$ cat src/rtl/ppu_pkg.sv
// Shared PPU-side definitions: OAM DMA state encoding, default trigger address
// and transfer length, plus the trigger decode helper.
package ppu_pkg;

    localparam logic [15:0] DMA_REG_ADDR_DEFAULT = 16'h4014;
    localparam int          XFER_LEN_DEFAULT     = 256;

    typedef enum logic [2:0] {
        ST_IDLE  = 3'd0,
        ST_HALT  = 3'd1,
        ST_ALIGN = 3'd2,
        ST_READ  = 3'd3,
        ST_WRITE = 3'd4,
        ST_DONE  = 3'd5
    } dma_state_t;

    function automatic logic is_dma_trigger(input logic        we,
                                            input logic [15:0] addr,
                                            input logic [15:0] reg_addr);
        return we && (addr == reg_addr);
    endfunction

endpackage

$ cat src/rtl/oam_dma_ctrl.sv
// OAM DMA controller: a CPU write to DMA_REG_ADDR halts the CPU and copies
// XFER_LEN bytes from page {cpu_data_in, 00} into OAM starting at OAMADDR.
module oam_dma_ctrl
    import ppu_pkg::*;
#(
    parameter logic [15:0] DMA_REG_ADDR = DMA_REG_ADDR_DEFAULT,
    parameter int          XFER_LEN     = XFER_LEN_DEFAULT
) (
    input  logic        clk,
    input  logic        reset,
    input  logic [15:0] cpu_addr_in,
    input  logic [7:0]  cpu_data_in,
    input  logic        WE,
    input  logic [7:0]  oam_addr_start,
    input  logic [7:0]  mem_data_in,
    output logic        cpu_halt,
    output logic        dma_rd,
    output logic [15:0] dma_addr_out,
    output logic        oam_we,
    output logic [7:0]  oam_addr_out,
    output logic [7:0]  oam_data_out,
    output logic        busy,
    output logic        done,
    output dma_state_t  dbg_state
);

    localparam logic [7:0] LAST_IDX = 8'(XFER_LEN - 1);

    dma_state_t r_state;
    logic [7:0] r_idx;
    logic [7:0] r_page;
    logic [7:0] r_oam_base;
    logic       r_parity;

    logic w_trigger;
    logic w_in_read;
    logic w_in_write;

    assign w_trigger = is_dma_trigger(WE, cpu_addr_in, DMA_REG_ADDR);

    // r_parity models the CPU get/put cycle phase; an odd phase at HALT
    // costs one extra ALIGN cycle before the first read.
    always_ff @(posedge clk or posedge reset) begin
        if (reset) begin
            r_state    <= ST_IDLE;
            r_idx      <= 8'h00;
            r_page     <= 8'h00;
            r_oam_base <= 8'h00;
            r_parity   <= 1'b0;
        end else begin
            r_parity <= ~r_parity;
            case (r_state)
                ST_IDLE: begin
                    if (w_trigger) begin
                        r_page     <= cpu_data_in;
                        r_oam_base <= oam_addr_start;
                        r_idx      <= 8'h00;
                        r_state    <= ST_HALT;
                    end
                end
                ST_HALT:  r_state <= r_parity ? ST_ALIGN : ST_READ;
                ST_ALIGN: r_state <= ST_READ;
                ST_READ:  r_state <= ST_WRITE;
                ST_WRITE: begin
                    if (r_idx == LAST_IDX) begin
                        r_state <= ST_DONE;
                    end else begin
                        r_idx   <= r_idx + 8'd1;
                        r_state <= ST_READ;
                    end
                end
                ST_DONE:  r_state <= ST_IDLE;
                default:  r_state <= ST_IDLE;
            endcase
        end
    end

    assign w_in_read  = (r_state == ST_READ);
    assign w_in_write = (r_state == ST_WRITE);

    // Outputs decode registered state only, so reset clears them immediately.
    assign cpu_halt     = (r_state != ST_IDLE);
    assign busy         = (r_state != ST_IDLE);
    assign done         = (r_state == ST_DONE);
    assign dma_rd       = w_in_read;
    assign dma_addr_out = w_in_read ? {r_page, r_idx} : 16'h0000;
    assign oam_we       = w_in_write;
    assign oam_addr_out = w_in_write ? (r_oam_base + r_idx) : 8'h00;
    assign oam_data_out = w_in_write ? mem_data_in : 8'h00;
    assign dbg_state    = r_state;

endmodule

$ cat config.mk
export PLATFORM = asap7
export DESIGN_NAME = oam_dma_ctrl
export DESIGN_NICKNAME = d
export VERILOG_FILES = /design/src/rtl/ppu_pkg.sv /design/src/rtl/oam_dma_ctrl.sv
export SDC_FILE = /design/constraint.sdc
export NUM_CORES = 1
export LEC_CHECK = 0
export BUFFER_PORTS_ARGS = -buffer_cell BUFx4_ASAP7_75t_R
export CORE_MARGIN = 2.5
export CORE_UTILIZATION = 55
export CORNER = BC
export CTS_BUF_LIST = BUFx4_ASAP7_75t_R
export DETAILED_ROUTE_END_ITERATION = 7
export GPL_ROUTABILITY_DRIVEN = 0
export PLACE_DENSITY = 0.85
export SLEW_MARGIN = 5
export SYNTH_ARGS = -nofsm -noshare
export SYNTH_HDL_FRONTEND = slang
export SYNTH_SLANG_ARGS = --single-unit
$ cat constraint.sdc
# times in ps, capacitances in fF
create_clock -name clk -period 450 [get_ports clk]
set_input_delay 135 -clock clk [delete_from_list [all_inputs] [get_ports clk]]
set_output_delay 135 -clock clk [all_outputs]
set_load 5 [all_outputs]
==> flow_summary.json, run 1 <==
{
  "synth-simple-area-share": 0.286,
  "cts_hold_buf": 0,
  "ys_ff_latch": 28,
  "arrival_ps": 273,
  "yosys_warnings": 1,
  "relSlewSlack": 0.446,
  "tightestPinTransition_ps": 177,
  "num_rows": 25,
  "hold_depth": 0,
  "num_vias": 2294,
  "total_power_w": 0.000139,
  "period_share": 0.906,
  "report.final.slew_viol_count": 0,
  "fp.dieH_microns": 12.2,
  "synth_comb_area_leader": "simple AND/OR/NAND/NOR gates",
  "grt_pass1_vias": 2210,
  "fin_cells": 363,
  "clock.fmax_mhz": 2450,
  "worstSetupPathType": "reg -> out",
  "cts_root_buf": "BUFx4",
  "seq_area_frac_synth": 0.375,
  "ff2ff_path_depth": 6,
  "r2r-start": "dbg_state[1]",
  "fin_crit_ps": 408,
  "drt-initial-drc-count": 56,
  "synth_top_cell_area_share": 0.375,
  "synth_compound_area_frac": 0.192,
  "hp-start": "r_parity",
  "io_pins": 83,
  "area_delta_synth_final_pct": 36.2,
  "clockBufferDepth": 2,
  "grt-ovfl-total": 0,
  "mostFrequentLayoutCell": "BUFx4",
  "finClkSkew_ps": 2.67,
  "drcViolationCount": 0,
  "reg2reg_slack_ps": 217,
  "ant_nets": 0,
  "initial_core_util": 0.589,
  "num-fill-cells": 267,
  "htreeDepth": 1,
  "status": "completed",
  "hpwlAfterDp_microns": 592,
  "hold_class": "reg -> reg",
  "synth.largest_area_cell": "DFFASRHQNx1",
  "cts_resized": 0,
  "syn_inst": 215,
  "drt_pass1_iterations": 3,
  "cts_sinks": 28,
  "p_leak_nw": 28.0,
  "syn_area_sq_um": 28.3,
  "setup_slack_ps": 42.3,
  "synth.distinct_cells": 27,
  "synthAdderAreaFrac": 0.0257,
  "yosys-top-cells-area": "DFFASRHQNx1, OA21x2, NAND2x1, NOR2x1, AND2x2",
  "rsz0062_at_grt": "no",
  "startpoint_type": "flip-flop",
  "io_buffers": 82,
  "fin_nets": 358,
  "grt_pass1_wl_microns": 1100,
  "clk_pin_slew_ps": 22,
  "drive_gt1_frac": 0.482,
  "clkLatencyLatePin_ps": 41,
  "dp_cells": 359,
  "diodes": 0,
  "synth_xor_area_frac": 0.0510,
  "hold_violations": 0,
  "die-area_sq_um": 148,
  "cts_setup_buffers": 0,
  "cp.required_ps": 315,
  "layout_common_cells": "BUFx4, DFFASRHQNx1, TIEHIx1, OA21x2",
  "finalSetupTns_ps": 0,
  "viasPerCell": 6.32,
  "coreArea_sq_um": 48.1,
  "cts_buffers": 3,
  "wirelength_microns": 705,
  "power_density_nw_per_um2": 3610,
  "max_cap_viol_count": 0,
  "critical_path_peak_fanout": 8,
  "synth_area_per_cell_sq_um": 0.132,
  "grt_max_degree": 41,
  "wl_per_cell_microns": 1.94,
  "die_width_microns": 12.2,
  "crit_path_end_kind": "primary output",
  "cts_tree": "built",
  "setup-violations-final": 0,
  "place_ws_ps": 89.8,
  "vdd_ir_drop_max_v": 0.00202,
  "timing.rr.end": "r_idx[3]",
  "min_to": "r_parity",
  "grt_usage": 0.0567
}
==> per-layer routing <==
layer,up-vias,wire [microns],share of wire,GRT usage
M7,-,0,0,0
M6,0,0,0,0
M5,0,54,0.077,0.0263
M4,43,115,0.16,0.0428
M3,161,298,0.42,0.103
M2,1206,236,0.33,0.108
M1,884,-,-,-
==> worst max path at each step <==
stage / to / startpoint / cells after the start / slack, ps
after floorplan: oam_addr_out[6] / r_idx[1] / 7 / 110
after global placement: oam_addr_out[6] / r_idx[1] / 8 / 93
after detailed placement: oam_addr_out[6] / r_idx[1] / 8 / 90
after CTS: oam_addr_out[6] / r_idx[1] / 8 / 42
after global routing: oam_addr_out[6] / r_idx[1] / 8 / 34
final: oam_addr_out[6] / r_idx[1] / 8 / 42
==> sequential cells by signal, summed over array words and instances, names as in the netlist <==
register	cells
dbg_state	3
r_page	8
r_oam_base	8
r_idx	8
r_parity	1
==> through the flow <==
step           instance area [sq um]  hold WS, ps   util
2_1_floorplan                   29.5         28.6      -
3_3_place_gp                    38.2         31.3  0.794
3_5_place_dp                    38.2         31.1  0.794
4_1_cts                         38.6         31.2  0.802
5_1_grt                         38.6         32.2  0.802
6_report                        38.6         31.9  0.802
==> worst max-delay path, cell delays in order, from the launching register on <==
cell and delay (ps):
DFFASRHQNx1 61, INVx1 24, FAx1 22, MAJx2 24, AO21x1 17, OA211x2 28
OR3x1 22, AOI21x1 8, BUFx4 23
==> cells by family (layout without fill, tap and decap cells) <==
logic type,after synthesis,count (layout)
adders and majority gates,5,5
AOI/OAI and AO/OA,50,50
other,1,28
xor gates and xnor gates,9,9
and+or+nand+nor,90,90
buffers and inverters,32,103
DFF,28,28
==> layout make-up <==
class	instances	area (sq um)	share of cell area
repair buffers	83	8.46	0.219
inverters	16	0.729	0.0189
well taps	50	1.46	0.0378
tie cells	28	1.22	0.0317
clock buffers	3	0.306	0.00794
clock inverters	1	0.0583	0.00151
multi-input cells	154	15.7	0.408
flip-flops and latches	28	10.6	0.275
==> where the power goes <==
part           leakage [nW]    switching, W  internal, W
Combinational          24.2      0.00000634    0.0000115
Sequential             3.54  0.000000000596    0.0000752
Clock                 0.261       0.0000293    0.0000170
Total                  28.0       0.0000357     0.000104
==> synthesized netlist by cell type <==
cell	instances
OR2x2	7
AND4x1	2
BUFx3	3
OR4x1	6
DFFASRHQNx1	28
AND3x1	8
FAx1	1
TIEHIx1	1
NAND2x1	20
AO22x1	3
OR5x1	4
OA211x2	3
AND2x2	17
OA222x2	1
OAI21x1	9
OR3x1	6
AO221x1	1
OA21x2	21
AO21x1	7
XOR2x2	4
NOR2x1	20
BUFx2	13
INVx1	14
AOI21x1	5
INVx2	2
MAJx2	4
XNOR2x2	5
No activity file was read; power rests on OpenSTA's default activity.
==> run 2: changes to the inputs <==
- CORE_UTILIZATION: 55 -> 56
- PLACE_DENSITY: 0.85 -> 0.86
==> run 2 against run 1 <==
  * Setup slack got worse by 0.22 ps
  * Final cell count did not move
  * Count of clock-buffer cells in the layout is the same
  * Core utilization is 0.73 points higher
  * Sequential power about the same
  * Worst hold slack worse by 0.29 ps
  * Final area up 0.15%
  * Wire length shrank 0.14%
  * Fmax hardly changed
  * Critical path type unchanged
==> flow_summary.json, run 2 (synthesis gave the netlist of run 1 again) <==
{
  "cts_buffers": 3,
  "coreArea_sq_um": 47.7,
  "fin_util": 0.809,
  "drt-initial-drc-count": 50,
  "critPathSlowestCell": "DFFASRHQNx1",
  "relSlewSlack": 0.460,
  "hpwlAfterDp_microns": 596,
  "drive_gt1_frac": 0.482,
  "fin_nets": 358,
  "status": "completed",
  "cts_setup_buffers": 0,
  "critical_path_peak_fanout": 8,
  "power_density_nw_per_um2": 3590,
  "cp.required_ps": 315,
  "wl_per_cell_microns": 1.94,
  "io_buffers": 82,
  "hold_depth": 0,
  "grt-ovfl-total": 0,
  "report.final.slew_viol_count": 0,
  "period_share": 0.906,
  "reg_top3": "r_idx (8), r_oam_base (8), r_page (8)",
  "clock.fmax_mhz": 2450,
  "rsz0062_at_grt": "no",
  "cts_root_buf": "BUFx4",
  "die-area_sq_um": 147,
  "vdd_ir_drop_max_v": 0.00187,
  "startpoint_type": "flip-flop",
  "layout_common_cells": "BUFx4, DFFASRHQNx1, TIEHIx1, OA21x2",
  "arrival_ps": 273,
  "timing.rr.end": "r_idx[3]",
  "hold_violations": 0,
  "clockBufferDepth": 2,
  "die_width_microns": 12.1,
  "area_delta_synth_final_pct": 36.4,
  "dp_cells": 359,
  "cp_slowest_stage_delay_ps": 61,
  "place_ws_ps": 90.8,
  "drt_pass1_iterations": 4,
  "fp.dieH_microns": 12.1,
  "setup_slack_ps": 42.1,
  "viasPerCell": 6.34,
  "cts_sinks": 28,
  "finClkSkew_ps": 2.76,
  "fin_crit_ps": 408,
  "num_vias": 2300,
  "setup-violations-final": 0,
  "hp-start": "r_parity",
  "crit_chain": "INVx1, FAx1, MAJx2, AO21x1, OA211x2, OR3x1, AOI21x1, BUFx4",
  "drcViolationCount": 0,
  "grt_usage": 0.0575,
  "diodes": 0,
  "grt_pass1_wl_microns": 1100,
  "ant_nets": 0,
  "wirelength_microns": 704,
  "initial_core_util": 0.593,
  "hold_class": "reg -> reg",
  "io_pins": 83,
  "min_to": "r_parity",
  "max_cap_viol_count": 0,
  "clkLatencyLatePin_ps": 42,
  "finalSetupTns_ps": 0,
  "fin_cells": 363,
  "htreeDepth": 1,
  "cts_tree": "built",
  "tightestPinTransition_ps": 173,
  "ff2ff_path_depth": 6,
  "p_leak_nw": 28.2,
  "cts_resized": 0,
  "worstSetupPathType": "reg -> out",
  "crit_path_end_kind": "primary output",
  "mostFrequentLayoutCell": "BUFx4",
  "r2r-start": "dbg_state[1]",
  "cts_hold_buf": 0,
  "reg2reg_slack_ps": 197,
  "num_rows": 25,
  "clk_pin_slew_ps": 22,
  "grt_max_degree": 29,
  "grt_pass1_vias": 2110
}
-- run 2: worst max path at each step --
stage / startpoint / to / depth (start not counted)
global route: r_idx[1] / oam_addr_out[6] / 8
detailed placement: r_idx[1] / oam_addr_out[6] / 8
CTS: r_idx[1] / oam_addr_out[6] / 8
floorplan: r_idx[1] / oam_addr_out[6] / 7
finish: r_idx[1] / oam_addr_out[6] / 8
global placement: r_idx[1] / oam_addr_out[6] / 8
-- run 2: report_power, final --
part	switching [W]	internal (W)
Clock	0.0000288	0.0000170
Sequential	0.000000000604	0.0000752
Combinational	0.00000632	0.0000115
-- run 2: per-layer routing --
layer / up-vias / routed length, microns / global-route usage
M7: - / 0 / 0
M6: 0 / 0 / 0
M5: 0 / 60 / 0.0299
M4: 42 / 110 / 0.0403
M3: 169 / 300 / 0.102
M2: 1205 / 232 / 0.113
M1: 884 / - / -
-- run 2: stage by stage --
| step | total power (W) | cell area [sq um] | hold WS (ps) |
|---|---|---|---|
| floorplan | 0.0000820 | 29.5 | 28.6 |
| global placement | 0.0000953 | 38.3 | 31.0 |
| detailed placement | 0.0000955 | 38.3 | 31.5 |
| CTS | 0.000139 | 38.6 | 31.6 |
| global route | 0.000143 | 38.6 | 32.1 |
| finish | 0.000139 | 38.6 | 31.6 |
-- run 2: layout make-up --
cell class,count,area [sq um]
inverters,16,0.729
repair buffers,83,8.51
tie cells,28,1.22
flip-flops and latches,28,10.6
fillers,234,9.11
clock inverters,1,0.0583
well taps,50,1.46
multi-input cells,154,15.7
clock buffers,3,0.306
-- run 2: worst max-delay path, delay by kind of cell, from the launching register on --
kind | cells | cell delay [ps]
flip-flops | 1 | 61
AO/OA/AOI/OAI | 3 | 53
adder cells (fa/ha/maj) | 2 | 47
buffers and inverters | 2 | 46
AND/OR/NAND/NOR | 1 | 22
==> run 3: changes to the inputs <==
- CORE_UTILIZATION: 56 -> 38
- PLACE_DENSITY: 0.86 -> 0.62
- clock period: 450 -> 420 ps (I/O delays scaled with it)
==> run 3 against run 2 <==
  * Non-clock buffer count unchanged
  * Core utilization fell by 27 points
  * Worst hold slack worse by 0.76 ps
  * Sequential cell count unchanged
  * Via count down 3.8%
  * Highest routed layer unchanged
  * Count of clock-buffer cells in the layout is the same
  * Sequential power rose by 7.2%
  * First-iteration DRC count decreased by 16%
  * Register-to-register slack lost 23 ps
==> flow_summary.json, run 3 (synthesis gave the netlist of run 1 again) <==
{
  "die-area_sq_um": 186,
  "relSlewSlack": 0.445,
  "period_share": 0.947,
  "fin_util": 0.542,
  "timing.rr.end": "r_page[4]",
  "fin_crit_ps": 398,
  "setup-violations-final": 0,
  "num_vias": 2212,
  "dp_cells": 371,
  "cts_hold_buf": 0,
  "grt_max_degree": 37,
  "p_leak_nw": 28.0,
  "power_density_nw_per_um2": 3820,
  "mostFrequentLayoutCell": "BUFx4",
  "vdd_ir_drop_max_v": 0.00161,
  "reg2reg_slack_ps": 174,
  "num_rows": 31,
  "cp.required_ps": 294,
  "critical_path_peak_fanout": 8,
  "min_to": "r_parity",
  "fin_area_sq_um": 38.9,
  "wirelength_microns": 714,
  "hold_depth": 0,
  "cts_tree": "built",
  "grt_usage": 0.0461,
  "reg_top3": "r_idx (8), r_oam_base (8), r_page (8)",
  "grt_pass1_wl_microns": 1100,
  "hpwlAfterDp_microns": 589,
  "layout_common_cells": "BUFx4, DFFASRHQNx1, TIEHIx1, OA21x2",
  "cts_resized": 0,
  "cts_setup_buffers": 0,
  "die_width_microns": 13.6,
  "fin_cells": 375,
  "drive_gt1_frac": 0.482,
  "cts_root_buf": "BUFx4",
  "hold_violations": 0,
  "io_buffers": 82,
  "grt-ovfl-total": 0,
  "tightestPinTransition_ps": 178,
  "hp-start": "r_parity",
  "clkLatencyLatePin_ps": 42,
  "htreeDepth": 1,
  "fin_nets": 358,
  "num-fill-cells": 412,
  "hold_class": "reg -> reg",
  "clk_pin_slew_ps": 23,
  "io_pins": 83,
  "clock.fmax_mhz": 2510,
  "area_delta_synth_final_pct": 37.4,
  "viasPerCell": 5.90,
  "arrival_ps": 272,
  "r2r-start": "dbg_state[1]",
  "drt-initial-drc-count": 42,
  "coreArea_sq_um": 71.9,
  "drt_pass1_iterations": 2,
  "place_area_sq_um": 38.6,
  "grt_pass1_vias": 2087,
  "max_cap_viol_count": 0,
  "startpoint_type": "flip-flop",
  "clockBufferDepth": 2,
  "diodes": 0,
  "wl_per_cell_microns": 1.90,
  "ant_nets": 0,
  "ff2ff_path_depth": 6,
  "crit_path_end_kind": "primary output",
  "finalSetupTns_ps": 0,
  "drcViolationCount": 0,
  "report.final.slew_viol_count": 0,
  "status": "completed",
  "initial_core_util": 0.394,
  "finClkSkew_ps": 2.94,
  "rsz0062_at_grt": "no",
  "worstSetupPathType": "reg -> out",
  "cts_sinks": 28,
  "fp.dieH_microns": 13.6,
  "cts_buffers": 3
}
## run 3: cell types whose count changed in the layout (fill, tap and decap cells not counted)
cell and change:
BUFx3 +1, BUFx6f -1
## run 3: cell type report
cell class,count,area (sq um),area share
clock buffers,3,0.306,0.00787
clock inverters,1,0.0583,0.00150
inverters,16,0.729,0.0187
multi-input cells,154,15.7,0.404
flip-flops and latches,28,10.6,0.273
well taps,62,1.81,0.0464
tie cells,28,1.22,0.0315
repair buffers,83,8.46,0.217
## run 3: worst max path at each step
stage,depth (start not counted),end,start
global route,8,oam_addr_out[6],r_idx[1]
global placement,8,oam_addr_out[6],r_idx[1]
finish,8,oam_addr_out[6],r_idx[1]
CTS,8,oam_addr_out[6],r_idx[1]
floorplan,7,oam_addr_out[6],r_idx[1]
detailed placement,8,oam_addr_out[6],r_idx[1]
## run 3: through the flow
step / hold WS, ps / setup WS, ps / power, W
detailed placement: 31.2 / 69.2 / 0.000102
CTS: 31.3 / 21.1 / 0.000149
floorplan: 28.6 / 88.7 / 0.0000878
global placement: 30.4 / 70.8 / 0.000102
finish: 30.8 / 22.2 / 0.000149
global route: 32.5 / 14.1 / 0.000153
## run 3: where the power goes
group / switching [W] / internal (W) / leakage (nW) / total [W]
registers: 0.000000000618 / 0.0000806 / 3.54 / 0.0000806
logic: 0.00000672 / 0.0000123 / 24.2 / 0.0000191
clock network: 0.0000308 / 0.0000182 / 0.261 / 0.0000490
total: 0.0000376 / 0.000111 / 28.0 / 0.000149
## run 3: critical path: stages (launching register included)
cell,delay (ps)
DFFASRHQNx1,61
INVx1,23
FAx1,22
MAJx2,24
AO21x1,17
OA211x2,28
OR3x1,22
AOI21x1,8
BUFx4,23
## run 3: metal layers
metal	vias up	track usage	routed length [microns]
M7	-	0	0
M6	0	0	0
M5	0	0.0205	56
M4	45	0.0275	94
M3	120	0.0810	301
M2	1163	0.0981	262
M1	884	-	-
